[src/rtl/alu_pkg.sv]
// Shared definitions for the ALU issue controller: ALU select codes, opcode
// and function-field constants, and the controller state encoding.
package alu_pkg;

    localparam int DATA_W = 32;
    localparam int REG_W  = 5;
    localparam int SEL_W  = 4;

    localparam logic [SEL_W-1:0] ALU_ADD = 4'b0000;
    localparam logic [SEL_W-1:0] ALU_SUB = 4'b0001;
    localparam logic [SEL_W-1:0] ALU_AND = 4'b0010;
    localparam logic [SEL_W-1:0] ALU_OR  = 4'b0011;
    localparam logic [SEL_W-1:0] ALU_XOR = 4'b0100;
    localparam logic [SEL_W-1:0] ALU_SLL = 4'b0101;
    localparam logic [SEL_W-1:0] ALU_SRL = 4'b0110;
    localparam logic [SEL_W-1:0] ALU_SRA = 4'b0111;

    localparam logic [6:0] OP_R = 7'b0110011;
    localparam logic [6:0] OP_I = 7'b0010011;

    localparam logic [2:0] F3_ADD = 3'b000;
    localparam logic [2:0] F3_SLL = 3'b001;
    localparam logic [2:0] F3_XOR = 3'b100;
    localparam logic [2:0] F3_SRL = 3'b101;
    localparam logic [2:0] F3_OR  = 3'b110;
    localparam logic [2:0] F3_AND = 3'b111;

    localparam logic [6:0] F7_BASE = 7'b0000000;
    localparam logic [6:0] F7_ALT  = 7'b0100000;

    typedef enum logic [2:0] {
        S_IDLE = 3'd0,
        S_READ = 3'd1,
        S_EXEC = 3'd2,
        S_WB   = 3'd3,
        S_ERR  = 3'd4
    } state_t;

endpackage

[src/rtl/alu_decode.sv]
// Combinational decoder for the supported R-type and I-type arithmetic,
// logic and shift instructions.
module alu_decode
    import alu_pkg::*;
(
    input  logic [DATA_W-1:0] instr,
    output logic [SEL_W-1:0]  alu_sel,
    output logic              use_imm,
    output logic              shamt_from_imm,
    output logic [DATA_W-1:0] imm32,
    output logic              legal
);

    logic [6:0] opcode;
    logic [2:0] funct3;
    logic [6:0] funct7;
    logic       unused_fields;

    assign opcode = instr[6:0];
    assign funct3 = instr[14:12];
    assign funct7 = instr[31:25];
    assign imm32  = {{20{instr[31]}}, instr[31:20]};
    // Register indices are taken directly from the latched word by the top.
    assign unused_fields = ^instr[19:7];

    // NOTE: every output gets a default before the case so no latch is inferred.
    always_comb begin
        alu_sel        = ALU_ADD;
        use_imm        = 1'b0;
        shamt_from_imm = 1'b0;
        legal          = 1'b0;
        case (opcode)
            OP_R: begin
                case (funct3)
                    F3_ADD: begin
                        if (funct7 == F7_BASE) begin
                            alu_sel = ALU_ADD;
                            legal   = 1'b1;
                        end else if (funct7 == F7_ALT) begin
                            alu_sel = ALU_SUB;
                            legal   = 1'b1;
                        end
                    end
                    F3_AND: begin alu_sel = ALU_AND; legal = (funct7 == F7_BASE); end
                    F3_OR:  begin alu_sel = ALU_OR;  legal = (funct7 == F7_BASE); end
                    F3_XOR: begin alu_sel = ALU_XOR; legal = (funct7 == F7_BASE); end
                    F3_SLL: begin alu_sel = ALU_SLL; legal = (funct7 == F7_BASE); end
                    F3_SRL: begin
                        if (funct7 == F7_BASE) begin
                            alu_sel = ALU_SRL;
                            legal   = 1'b1;
                        end else if (funct7 == F7_ALT) begin
                            alu_sel = ALU_SRA;
                            legal   = 1'b1;
                        end
                    end
                    default: ;
                endcase
            end
            OP_I: begin
                use_imm = 1'b1;
                case (funct3)
                    F3_ADD: begin alu_sel = ALU_ADD; legal = 1'b1; end
                    F3_AND: begin alu_sel = ALU_AND; legal = 1'b1; end
                    F3_OR:  begin alu_sel = ALU_OR;  legal = 1'b1; end
                    F3_XOR: begin alu_sel = ALU_XOR; legal = 1'b1; end
                    F3_SLL: begin
                        alu_sel        = ALU_SLL;
                        shamt_from_imm = 1'b1;
                        legal          = (funct7 == F7_BASE);
                    end
                    F3_SRL: begin
                        shamt_from_imm = 1'b1;
                        if (funct7 == F7_BASE) begin
                            alu_sel = ALU_SRL;
                            legal   = 1'b1;
                        end else if (funct7 == F7_ALT) begin
                            alu_sel = ALU_SRA;
                            legal   = 1'b1;
                        end
                    end
                    default: ;
                endcase
            end
            default: ;
        endcase
    end

endmodule

[src/rtl/alu_issue_ctrl.sv]
// Single-issue controller: accepts one ALU instruction, reads operands from a
// synchronous-read register file, drives the ALU, and writes the result back.
module alu_issue_ctrl
    import alu_pkg::*;
(
    input  logic              clk,
    input  logic              rst,
    input  logic              instr_valid,
    output logic              instr_ready,
    input  logic [DATA_W-1:0] instr,
    output logic [REG_W-1:0]  rf_raddr1,
    output logic [REG_W-1:0]  rf_raddr2,
    input  logic [DATA_W-1:0] rf_rdata1,
    input  logic [DATA_W-1:0] rf_rdata2,
    output logic [DATA_W-1:0] alu_a,
    output logic [DATA_W-1:0] alu_b,
    output logic [SEL_W-1:0]  alu_sel,
    output logic [REG_W-1:0]  alu_shamt,
    input  logic [DATA_W-1:0] alu_out,
    input  logic              alu_zero,
    output logic              rf_we,
    output logic [REG_W-1:0]  rf_waddr,
    output logic [DATA_W-1:0] rf_wdata,
    output logic              done,
    output logic              illegal,
    output logic [DATA_W-1:0] result,
    output logic              zero_flag
);

    state_t              state_q,     state_d;
    logic [DATA_W-1:0]   instr_q,     instr_d;
    logic                ready_q,     ready_d;
    logic [REG_W-1:0]    raddr1_q,    raddr1_d;
    logic [REG_W-1:0]    raddr2_q,    raddr2_d;
    logic [DATA_W-1:0]   alu_a_q,     alu_a_d;
    logic [DATA_W-1:0]   alu_b_q,     alu_b_d;
    logic [SEL_W-1:0]    alu_sel_q,   alu_sel_d;
    logic [REG_W-1:0]    alu_shamt_q, alu_shamt_d;
    logic                rf_we_q,     rf_we_d;
    logic [REG_W-1:0]    rf_waddr_q,  rf_waddr_d;
    logic [DATA_W-1:0]   rf_wdata_q,  rf_wdata_d;
    logic                done_q,      done_d;
    logic                illegal_q,   illegal_d;
    logic [DATA_W-1:0]   result_q,    result_d;
    logic                zero_q,      zero_d;

    logic [DATA_W-1:0]   dec_instr;
    logic [SEL_W-1:0]    dec_sel;
    logic                dec_use_imm;
    logic                dec_shamt_from_imm;
    logic [DATA_W-1:0]   dec_imm32;
    logic                dec_legal;

    // The decoder checks the incoming word at accept time and the latched word afterwards.
    assign dec_instr = (state_q == S_IDLE) ? instr : instr_q;

    alu_decode u_decode (
        .instr          (dec_instr),
        .alu_sel        (dec_sel),
        .use_imm        (dec_use_imm),
        .shamt_from_imm (dec_shamt_from_imm),
        .imm32          (dec_imm32),
        .legal          (dec_legal)
    );

    always_comb begin
        state_d     = state_q;
        instr_d     = instr_q;
        ready_d     = ready_q;
        raddr1_d    = raddr1_q;
        raddr2_d    = raddr2_q;
        alu_a_d     = alu_a_q;
        alu_b_d     = alu_b_q;
        alu_sel_d   = alu_sel_q;
        alu_shamt_d = alu_shamt_q;
        rf_we_d     = 1'b0;
        rf_waddr_d  = rf_waddr_q;
        rf_wdata_d  = rf_wdata_q;
        done_d      = 1'b0;
        illegal_d   = 1'b0;
        result_d    = result_q;
        zero_d      = zero_q;
        case (state_q)
            S_IDLE: begin
                if (instr_valid) begin
                    instr_d  = instr;
                    raddr1_d = instr[19:15];
                    raddr2_d = instr[24:20];
                    ready_d  = 1'b0;
                    if (dec_legal) begin
                        state_d = S_READ;
                    end else begin
                        state_d   = S_ERR;
                        done_d    = 1'b1;
                        illegal_d = 1'b1;
                    end
                end
            end
            S_READ: state_d = S_EXEC;
            S_EXEC: begin
                alu_a_d     = rf_rdata1;
                alu_b_d     = dec_use_imm ? dec_imm32 : rf_rdata2;
                alu_sel_d   = dec_sel;
                alu_shamt_d = dec_shamt_from_imm ? instr_q[24:20] : rf_rdata2[4:0];
                result_d    = alu_out;
                zero_d      = alu_zero;
                rf_we_d     = (instr_q[11:7] != '0);
                rf_waddr_d  = instr_q[11:7];
                rf_wdata_d  = alu_out;
                done_d      = 1'b1;
                state_d     = S_WB;
            end
            S_WB, S_ERR: begin
                ready_d = 1'b1;
                state_d = S_IDLE;
            end
            default: begin
                ready_d = 1'b1;
                state_d = S_IDLE;
            end
        endcase
    end

    // NOTE: sequential state uses non-blocking assignments only.
    always_ff @(posedge clk) begin
        if (rst) begin
            state_q     <= S_IDLE;
            instr_q     <= '0;
            ready_q     <= 1'b1;
            raddr1_q    <= '0;
            raddr2_q    <= '0;
            alu_a_q     <= '0;
            alu_b_q     <= '0;
            alu_sel_q   <= '0;
            alu_shamt_q <= '0;
            rf_we_q     <= 1'b0;
            rf_waddr_q  <= '0;
            rf_wdata_q  <= '0;
            done_q      <= 1'b0;
            illegal_q   <= 1'b0;
            result_q    <= '0;
            zero_q      <= 1'b0;
        end else begin
            state_q     <= state_d;
            instr_q     <= instr_d;
            ready_q     <= ready_d;
            raddr1_q    <= raddr1_d;
            raddr2_q    <= raddr2_d;
            alu_a_q     <= alu_a_d;
            alu_b_q     <= alu_b_d;
            alu_sel_q   <= alu_sel_d;
            alu_shamt_q <= alu_shamt_d;
            rf_we_q     <= rf_we_d;
            rf_waddr_q  <= rf_waddr_d;
            rf_wdata_q  <= rf_wdata_d;
            done_q      <= done_d;
            illegal_q   <= illegal_d;
            result_q    <= result_d;
            zero_q      <= zero_d;
        end
    end

    // ALU operands must reach the ALU within EXEC so its result is captured on the same edge.
    assign alu_a       = alu_a_d;
    assign alu_b       = alu_b_d;
    assign alu_sel     = alu_sel_d;
    assign alu_shamt   = alu_shamt_d;

    assign instr_ready = ready_q;
    assign rf_raddr1   = raddr1_q;
    assign rf_raddr2   = raddr2_q;
    // A reset landing in WB must suppress the write that the register file would take on that edge.
    assign rf_we       = rf_we_q & ~rst;
    assign rf_waddr    = rf_waddr_q;
    assign rf_wdata    = rf_wdata_q;
    assign done        = done_q;
    assign illegal     = illegal_q;
    assign result      = result_q;
    assign zero_flag   = zero_q;

endmodule

[config.mk]
export PLATFORM = asap7
export DESIGN_NAME = alu_issue_ctrl
export DESIGN_NICKNAME = d
export VERILOG_FILES = /design/src/rtl/alu_pkg.sv /design/src/rtl/alu_decode.sv /design/src/rtl/alu_issue_ctrl.sv
export SDC_FILE = /design/constraint.sdc
export NUM_CORES = 1
export LEC_CHECK = 0
export ABC_AREA = 1
export BUFFER_PORTS_ARGS = -buffer_cell BUFx2_ASAP7_75t_R
export CORE_MARGIN = 1.5
export CORE_UTILIZATION = 40
export CORNER = BC
export CTS_CLUSTER_DIAMETER = 50
export CTS_CLUSTER_SIZE = 30
export DETAILED_ROUTE_END_ITERATION = 8
export PLACE_DENSITY = 0.75
export SLEW_MARGIN = 20
export SYNTH_ARGS = -nofsm -noshare
export SYNTH_HDL_FRONTEND = slang
export SYNTH_HIERARCHICAL = 1
export SYNTH_MINIMUM_KEEP_SIZE = 0
export SYNTH_SLANG_ARGS = --single-unit
[constraint.sdc]
# times in ps, capacitances in fF
create_clock -name clk -period 278 [get_ports clk]
set_input_delay 13.9 -clock clk [delete_from_list [all_inputs] [get_ports clk]]
set_output_delay 13.9 -clock clk [all_outputs]
set_load 2 [all_outputs]
==> results of run 1 <==
-- per-layer routing --
layer,part of all wire,vias up,wire (µm),global-route usage
M6,0,0,0,0
M3,0.52,615,1820,0.202
M7,0,-,0,0
M1,-,4573,-,-
M2,0.35,5900,1240,0.196
M4,0.077,219,271,0.0263
M5,0.055,2,194,0.0352
-- area by class of cell --
class,count,area [µm²]
fill,1440,117
multi-input combinational,648,66.6
timing repair buffer,803,62.4
sequential,150,43.8
clock buffer,25,5.73
inverter,93,4.17
tap,128,3.73
clock inverter,7,0.962
tie,1,0.0437
-- cell usage in the layout (no fill, tap or decap), types with 3 or more instances in the layout --
cell	n
BUFx2	669
NAND2x1	184
DFFHQNx1	148
AOI21x1	109
BUFx3	108
OAI21x1	100
AO21x1	93
INVx1	88
NOR2x1	68
AND2x2	36
BUFx6f	23
BUFx10	17
NOR2x2	13
NAND2x2	9
AOI211x1	8
OA21x2	5
AND3x1	4
NOR3x1	4
INVx6	4
BUFx24	4
AND2x4	3
INVx2	3
AO21x2	3
INVx3	3
NAND3x2	3
-- registers in the layout (all words and copies together), names as in the netlist --
register / flops
alu_a_q: 32
alu_b_q: 32
instr_q: 32
result: 32
alu_shamt_q: 5
rf_waddr: 5
alu_sel_q: 4
state_q: 3
done: 1
illegal: 1
instr_ready: 1
rf_we_q: 1
zero_flag: 1
-- power breakdown --
part	total (µW)	internal, µW	switching, µW
logic	404	214	190
clock network	976	608	368
registers	851	836	14.5
total	2230	1660	572
-- how the worst min path moves through the flow --
| stage | start | endpoint | cells after the start |
|---|---|---|---|
| finish | rf_rdata2[21] | alu_b_q[21] | 7 |
| global route | rf_rdata2[21] | alu_b_q[21] | 7 |
| CTS | rf_rdata1[0] | alu_a_q[0] | 3 |
| detailed placement | alu_out[5] | result[5] | 3 |
| global placement | alu_out[3] | result[3] | 3 |
| floorplan | alu_out[0] | result[0] | 2 |
-- what timing repair did --
item,CTS,global route
hold endpoints to repair,141,64
setup buffers,12,8
gates resized for setup,53,10
pin swaps,25,10
hold buffers,293,112
gates cloned,7,0
endpoints found under the setup margin,44,80
-- worst register-to-register path, stage by stage, from the launching register on --
cell,delay [ps]
DFFHQNx2,46
NAND2x2,11
NOR2x2,13
BUFx6f,18
NOR2x2,7
AO21x1,18
INVx2,8
NOR2x2,9
NAND3x2,19
NOR2x2,21
BUFx12f,20
BUFx3,17
OAI21x1,9
NAND2x1,10
BUFx3,15
BUFx3,12
AOI21x1,8
-- through the flow --
step                instance area (µm²)  TNS [ps]
floorplan                           126      -316
global placement                    148         0
detailed placement                  148         0
CTS                                 179     -2227
global route                        187     -2734
finish                              187     -2113
==> results.txt, run 1 <==
The depth of the critical timing path with buffers and inverters included is 15. The overall power consumption came out at 2230 µW. The netlist area before placement is 125 µm². The number of buffers and inverters on the critical path is 5. The H-tree generated during clock tree synthesis spans 4 levels. The effective utilization at floorplan came out at 0.410. The worst min-delay path class is input pin to flop. The post-route core utilization is 0.616. The I/O pin total came out at 289. For the final database, setup skew stands at 4.42 ps.

STA classifies the critical path startpoint as a flop. The data arrival time of the critical path came out at 320 ps. The area overhead of the layout relative to synthesis is 50.1%. The static leakage power is 0.127 µW. The checks that failed: setup timing. The tree is rooted in a BUFx4. The ratio of final minimum period to clock period is 1.20. The worst path setup slack after routing is -55.6 ps. Traced cell by cell, the critical path runs through NAND2x2 -> NOR2x2 -> BUFx6f -> NOR2x2 -> AO21x1 -> INVx2 -> NOR2x2 -> NAND3x2 -> NOR2x2 -> BUFx6f -> BUFx12f -> OAI21x1 -> NAND2x1 -> NAND2x1 -> BUFx3.

Entering global routing, the biggest net connects 77 pins. The number of hold violations in the final report was 0. The cell repeated most along the worst path is NOR2x2.

In this run the critical register-to-register path is captured at alu_b_q[26]. Measured along the y axis, the die boundary spans 20.7 µm. The max-slew violation total from the final report is 0. The maximum frequency from static timing analysis came out at 3.00 GHz.

The net count after synthesis came out at 1167. Counting I/O delays and the setup requirement, the final critical path takes 334 ps. Synthesis handed over a netlist of 1035 instances. The insertion delay to the later sink of the worst-skew pair is 63 ps.

The average vias per placed instance came out at 6.10. After detailed routing, the average wire length per cell comes to 1.90 µm. The number of clock sinks came out at 150. The number of maximum-capacitance violations came out at 0. The via count of the first global-routing pass came to 10.5k.

The clock-pin transition on the worst setup and hold timing paths came out at 13 ps. The site row count is 64. The half-perimeter wire length after placement is 2.26 mm. In the final layout, the share of cells above drive strength 1 is 0.532. The power density over the cells came out at 11900 nW/µm². The first TritonRoute pass finished after 4 iterations.

Wires add up to 3.52 mm. The worst setup path is captured at an output port. The maximum single-stage delay on the critical path came out at 46 ps. Hold timing on the final database bottoms out at a slack of 1.78 ps. The final weighted congestion in routability-driven placement is 0.556. The average instance in the mapped netlist occupies 0.121 µm². The number of port buffers came out at 288.

In the routed design, unresolved DRC markers number 0. The antenna diode count came out at 0. The pre-CTS worst setup slack came out at 3.01 ps. The total area inside the core boundary comes to 304 µm². The longest clock path from root to sink contains 2 buffers. At the pin with the least slew margin, the transition time is 159 ps. Clock tree synthesis inserted a total of 17 buffers. The warning count from the yosys run is 33.

The family with the most delay on the worst path is simple AND/OR/NAND/NOR gates. The endpoint required time on the critical path is 264 ps. The reg-to-reg critical path startpoint is state_q[2]. The final standard cell count with taps included and fillers excluded came out at 1855. The worst-case reg-to-reg path depth came out at 16. The die span in x came out at 20.7 µm. In this run the worst setup path terminates at alu_b[9].

The run finished, with violations left. The number of nets in the layout came out at 1846. Setup repair after global routing could not meet its margin everywhere.

The normalized max-slew margin is 0.504. The total vias in the final route is 11.3k. In this run the worst setup path begins at state_q[2]. Of all nets on the critical path, the largest fanout is 8.

The CTS tree is done. Including well taps, the total number of placed cells is 1401. Among all stages on the critical path, the largest delay is contributed by DFFHQNx2. The worst setup path is of the flop to output port kind. The reg2reg setup slack is 4 ps.

The number of setup violations in the final report came out at 40. After the first detailed-routing iteration, the DRC count stood at 154. The die covers 427 µm². The worst vdd rail ir drop is 5380 µV. The overall routing resource usage is 0.0949.

The overall overflow remaining after global route came out at 0. The count of nets left with antenna violations once routing finished came out at 0. The first-pass GRT wire length is 5.30 mm.
(Power assumes the default switching activity.)
==> run 2, diff against run 1 <==
- CORE_UTILIZATION: 40 -> 49
- PLACE_DENSITY: 0.75 -> 0.88
==> results.txt, run 2 (synthesis gave the netlist of run 1 again) <==
The transition at the pin with the smallest max-transition slack came out at 167 ps. The maximum frequency from static timing analysis came out at 2.84 GHz. The overall power consumption came out at 2100 µW.

Of the cells placed in the final design, the portion with a size suffix greater than 1 is 0.533. The total vias in the final route came out at 11.8k. The starting DRC count in detailed routing came out at 212. In the global route stage, M4 resource usage came out at 0.0277.

Across all setup checks in the final design, the least slack found is -74.3 ps. The repair_antennas step left the layout with diodes totalling 0. The internal power summed over all cells came out at 1460 µW.

The top cell types in the final layout, fill and taps aside, are BUFx2, NAND2x1, DFFHQNx1. The overall routing resource usage came out at 0.116. The final reports fail on setup timing.

The remaining routing DRC violations came out at 0. The residual antenna-violating net count after detailed routing came out at 0. The via count of the first global-routing pass came out at 10.7k.

The number of maximum-capacitance violations is 0. The pin count of the biggest net entering global routing is 77. The sum of negative setup slack came out at -2724 ps.

The max-slew violation total from the final report came out at 0. After the last flow step, the layout net total stands at 1816. Walking the worst path, the cells encountered are NAND2x2 -> NOR2x2 -> BUFx6f -> NOR2x1 -> AO21x1 -> AND2x4 -> NAND3x2 -> NOR2x2 -> BUFx6f -> BUFx16f -> NAND2x2 -> OAI21x1 -> NAND2x1 -> NAND2x1 -> BUFx3. The worst min-delay path class is input pin to flop. The share of total power dissipated in sequential elements is 0.404. The global-route M3 utilization came out at 0.254. The power density over the cells is 11200 nW/µm². TritonCTS built the clock tree. The master of the slowest instance on the critical path is DFFHQNx2. The static leakage power is 0.127 µW. Setup repair after global routing could not meet its margin everywhere.

STA classifies the critical path endpoint as an output port. The number of setup violations in the final report is 55. The placeable core region is 249 µm². The layer with the highest usage is M3. The reg2reg setup slack is -16 ps. The die area is 359 µm². The half-perimeter wire length after placement is 2.21 mm.

The run finished, with violations left. The area overhead of the layout relative to synthesis is 50.1%. The floorplan die height came out at 19.0 µm. Dividing the detail-routed via count by the number of cells gives 6.52. The library cell used most frequently in the layout, excluding fill and tap cells, is BUFx2. The worst clock skew on the final layout came out at 5.41 ps. The die span in x came out at 19.0 µm.

The effective utilization at floorplan is 0.500. The number of buffers created by CTS is 17. The share of total power dissipated in combinational logic is 0.196. The share of total power consumed by net switching is 0.305.

The fill cell instance count of the final layout is 964. The site row count is 58. The ratio of final minimum period to clock period is 1.27.

Dividing the detail-routed wire length by the instance count gives 2.13 µm. The endpoint required time on the critical path came out at 264 ps. The overall overflow remaining after global route is 0. The I/O pin total came out at 289.

The critical path is of the flop to output port type. The level count of the clock H-tree came out at 4. The kind of cell with the highest combined delay along the critical path is simple AND/OR/NAND/NOR gates. The worst vdd rail ir drop is 5700 µV.

Clock tree synthesis found a total of 150 sinks. The critical path contains buffers and inverters numbering 4 combined. The tree is rooted in a BUFx4.

For the worst setup path, the data arrival time is 338 ps. The number of port buffers came out at 288. The first global-routing pass estimated 5.46 mm of wire.

For the finished layout, the period the worst path requires is 352 ps. The first detailed-routing pass took 4 iterations. The worst setup path is launched from a flop. For this run, global-route usage on M2 was measured as 0.234. The peak fanout along the critical path is 8. After clock tree synthesis, the clock-pin slew on the worst setup and hold paths is 15 ps. The number of hold violations in the final report came out at 0.

The routed wire length is 3.86 mm. The maximum single-stage delay on the critical path is 46 ps. The reported net switching power came out at 641 µW. The maximum number of buffers from clock root to sink is 2. The worst pin sits at a relative slew slack of 0.478. The insertion delay to the later sink of the worst-skew pair came out at 64 ps. Routability-driven placement finished with a final weighted congestion of 0.547. The clock network power share came out at 0.400.
## run 2: cell types whose count changed in the layout (fill, tap and decap cells not counted), sizes merged
cell and delta:
AND2 -1, BUF -35, CKINVDC +7, NOR2 -1
## run 2: metal layers
metal	wire (µm)	part of all wire
M5	208	0.054
M6	0	0
M2	1240	0.32
M7	0	0
M4	336	0.087
M3	2070	0.54
## run 2: final cells by class
cell class,instances,area (µm²),share of cell area
sequential,150,43.8,0.234
tie,1,0.0437,0.000234
timing repair buffer,775,61.7,0.329
inverter,93,4.18,0.0223
multi-input combinational,646,67.2,0.359
clock buffer,18,3.60,0.0192
clock inverter,14,3.35,0.0179
tap,116,3.38,0.0181
## run 2: power groups by stage
| stage | Sequential [µW] | Combinational, µW | Clock (µW) |
|---|---|---|---|
| finish | 851 | 412 | 841 |
| global route | 851 | 425 | 869 |
| CTS | 850 | 359 | 840 |
| detailed placement | 876 | 276 | 0 |
| global placement | 876 | 273 | 0 |
| floorplan | 875 | 218 | 0 |
## run 2: timing repair
item,4_1_cts,5_1_grt
endpoints found under the setup margin,41,103
setup buffers,5,21
resized for setup,9,72
cloned,1,6
hold buffers,285,90
pin swaps,3,38
hold endpoints to repair,139,57
## run 2: final timing paths
check             startpoint           to  depth (start not counted)
hold reg to reg   result[15]   result[15]                          1
setup / recovery  state_q[2]    alu_b[29]                         15
setup reg to reg  state_q[2]  alu_b_q[29]                         15
hold / removal     instr[23]  instr_q[23]                          6
## run 2: tightest hold or removal path, stage by stage
cell and delay, ps:
BUFx2 10, BUFx2 13, BUFx2 13, OAI21x1 7, BUFx2 13, NOR2x1 6
## run 2: stage by stage
stage / instance area, µm² / util / instances / setup slack [ps] / hold WS, ps
2_1_floorplan: 126 / - / 1035 / -10.4 / 16.6
6_report: 187 / 0.751 / 1813 / -74.3 / 2.50
3_3_place_gp: 146 / 0.587 / 1375 / 5.33 / 29.9
3_5_place_dp: 146 / 0.587 / 1375 / 4.53 / 30.3
4_1_cts: 175 / 0.701 / 1698 / -64.4 / -31.2
5_1_grt: 187 / 0.751 / 1813 / -85.1 / 0.387
==> run 3, diff against run 2 <==
- CORE_UTILIZATION: 49 -> 47
- PLACE_DENSITY: 0.88 -> 0.87
- SYNTH_HIERARCHICAL: 1 -> default
- SYNTH_MINIMUM_KEEP_SIZE: 0 -> default
==> results.txt, run 3 <==
The antenna diode count is 0. The overall routing resource usage is 0.109. The final weighted congestion in routability-driven placement came out at 0.563. The ratio of cells with drive above 1 in the final layout came out at 0.668. Dividing the detail-routed wire length by the instance count gives 2.04 µm.

The average size of a mapped cell is 0.127 µm². The die span in x came out at 17.8 µm. Of the synthesized area, sequential elements account for 0.423. Adding up every negative setup slack in the final design gives -1878 ps.

The synthesized netlist cell count is 816. The warning count from the yosys run is 1. For this run, asynchronously set or reset flops after synthesis account for 0. The half-perimeter wire length after placement is 1.95 mm. Counting instances in the post-synthesis netlist gives the leading cell types as DFFHQNx1, OA21x2, BUFx2, INVx1, NAND2x1. The clock-pin transition on the worst setup and hold timing paths is 12 ps. The number of clock sinks came out at 150. TritonCTS built the clock tree. After synthesis the cells add up to 104 µm². The worst setup path is launched from a flop. The internal power summed over all cells is 1490 µW.

For the final database, setup skew stands at 5.08 ps. The library cell used most frequently in the layout, excluding fill and tap cells, is BUFx2. The worst-case reg-to-reg path depth came out at 9. Synthesis produced a netlist with a net count of 948.

The site row count is 54. The post-route minimum period came out at 322 ps. In this run the number of H-tree levels came out at 4. Counting instances, the worst hold path has a depth of 4. The most common cell in the synthesized netlist is DFFHQNx1.

The share of total power consumed by net switching came out at 0.243. The total vias in the final route is 9866. In this run the deepest clock path goes through 2 buffers. For this configuration, the core starts out at a cell density of 0.480. The detailed-routing iteration count for the pre-antenna-repair pass came out at 3.

The root buffer cell chosen for the clock tree is BUFx4. Setup violations remaining at the end of the flow were counted as 73. In this run the tool buffered the top-level ports with 288 buffer cells. Setup repair after global routing could not meet its margin everywhere.

The remaining routing DRC violations is 0. The number of nets in the layout came out at 1558. Timing would allow up to 3.11 GHz.

Of the total power, the clock network draws 0.420. The path class of the tightest hold or removal check is input pin to flop. Max-cap violations in this run came to 0. The overall power consumption is 1970 µW. The normalized max-slew margin came out at 0.397. The floorplan step defined a die boundary enclosing 318 µm². The worst vdd rail ir drop came out at 7110 µV. The critical path capture point type is an output port.

The smallest hold slack is 0.981 ps. The starting DRC count in detailed routing came out at 127. The share of total power dissipated in combinational logic is 0.152. In the layout the commonest cells are BUFx2, DFFHQNx1, OA21x2.

The placeable core region is 216 µm². The floorplan die height came out at 17.8 µm. After synthesis the netlist holds a flip-flop and latch count of 150. The transition at the pin with the smallest max-transition slack came out at 193 ps. Synthesis instantiated 28 different standard cells from the library.

The max-slew violation total from the final report was 0. The reported net switching power came out at 479 µW. The static leakage power came out at 0.114 µW. The sequential group share of total power is 0.428. The critical path is of the flop to output port type. Of the available clock period, the critical path in the final layout requires 1.16. The pre-CTS worst setup slack is 10.7 ps. The via count of the first global-routing pass is 9097. For this run, the leading register cell type out of synthesis is DFFHQNx1. The first-pass GRT wire length came out at 4.52 mm.

Once routing completed, OpenROAD measured the worst setup slack at -44.0 ps. The fill cell instance count of the final layout is 926. Entering global routing, the biggest net connects 106 pins. Ranked by total cell area, the synthesized netlist is headed by DFFHQNx1, OA21x2, NAND2x1. At the worst endpoint, the arrival time is 308 ps. The number of placed instances, taps included, is 1138.

The power density over the cells came out at 12400 nW/µm². The reg2reg setup slack came out at 12 ps. The routed wire length came out at 3.16 mm. The average vias per placed instance came out at 6.38. The library cell occupying the most area in the post-synthesis netlist is DFFHQNx1. In this run the remaining antenna-violating nets after routing total 0. The number of hold violations in the final report came out at 0. The area overhead of the layout relative to synthesis came out at 53.5%.

After global routing the overflow that remains totals 0. The number of buffers created by CTS came out at 17. Excluding fillers, the count of instances in the completed layout stands at 1546.

The insertion delay to the later sink of the worst-skew pair came out at 63 ps. The checks that failed: setup timing. The endpoint required time on the critical path is 264 ps. The flow ran to the end, but the final reports show violations. The fraction of synthesized cell area taken by the top area cell type came out at 0.423. Pin placement for this block handled 289 I/O pins. In this run the worst path has a maximum fanout of 83.
[run 3: changes by cell type in the layout (fill, tap and decap cells not counted), sizes merged, moves of 7 or more]
cell / delta
AO21: -39
NOR2: -19
OA21: +123
OAI21: -77
AND2: +35
AOI21: -95
BUF: -85
OA211: +11
AOI211: -8
CKINVDC: -7
NAND2: -119
AOI22: +30
[run 3: timing repair]
item	in CTS	in global routing
setup buffers	32	7
hold buffers	243	90
endpoints found under the setup margin	72	73
endpoints found under the hold margin	138	54
resized for setup	70	11
pin swaps	29	11
gates cloned	5	0
[run 3: final timing paths]
path	endpoint	from
hold / removal	state_q[0]	instr_valid
hold reg to reg	alu_shamt_q[0]	alu_shamt_q[0]
setup reg to reg	alu_sel_q[0]	state_q[2]
setup / recovery	alu_sel[0]	state_q[0]
[run 3: cell families (layout without fill, tap and decap cells)]
logic type      after synthesis  count (layout)  synth area share
buf+inv                     182             804             0.107
compound gates              266             266             0.274
flops                       150             150             0.423
simple gates                218             218             0.196
[run 3: power groups by stage]
| stage | combinational [µW] | clock, µW | sequential, µW |
|---|---|---|---|
| 2_1_floorplan | 124 | 0 | 867 |
| 3_3_place_gp | 181 | 0 | 868 |
| 3_5_place_dp | 183 | 0 | 868 |
| 4_1_cts | 264 | 830 | 843 |
| 5_1_grt | 311 | 856 | 843 |
| 6_report | 299 | 827 | 843 |
[run 3: final cells by class]
cell class,instances,area [µm²],share of cell area
tap,108,3.15,0.0198
multi-input combinational,484,49.5,0.312
sequential,150,43.7,0.275
inverter,88,3.99,0.0251
timing repair buffer,685,52.9,0.333
clock inverter,8,0.919,0.00578
clock buffer,23,4.65,0.0293
[run 3: routing by layer]
metal	wire length, µm	GRT usage	up-vias
M7	0	0	-
M6	0	0	0
M1	-	-	3817
M2	1010	0.216	5116
M3	1620	0.231	697
M5	240	0.0549	0
M4	286	0.0317	236
[run 3: critical path: stages (launching register included)]
cell and delay (ps):
DFFHQNx1 49, NAND2x2 12, BUFx3 22, NOR2x2 16, BUFx16f 21, OAI21x1 26
AOI21x1 20, NOR2x1 10, BUFx3 15
[run 3: per-stage QoR]
| step | util | instance area [µm²] |
|---|---|---|
| 2_1_floorplan | - | 104 |
| 3_3_place_gp | 0.569 | 123 |
| 3_5_place_dp | 0.569 | 123 |
| 4_1_cts | 0.701 | 151 |
| 5_1_grt | 0.736 | 159 |
| 6_report | 0.736 | 159 |
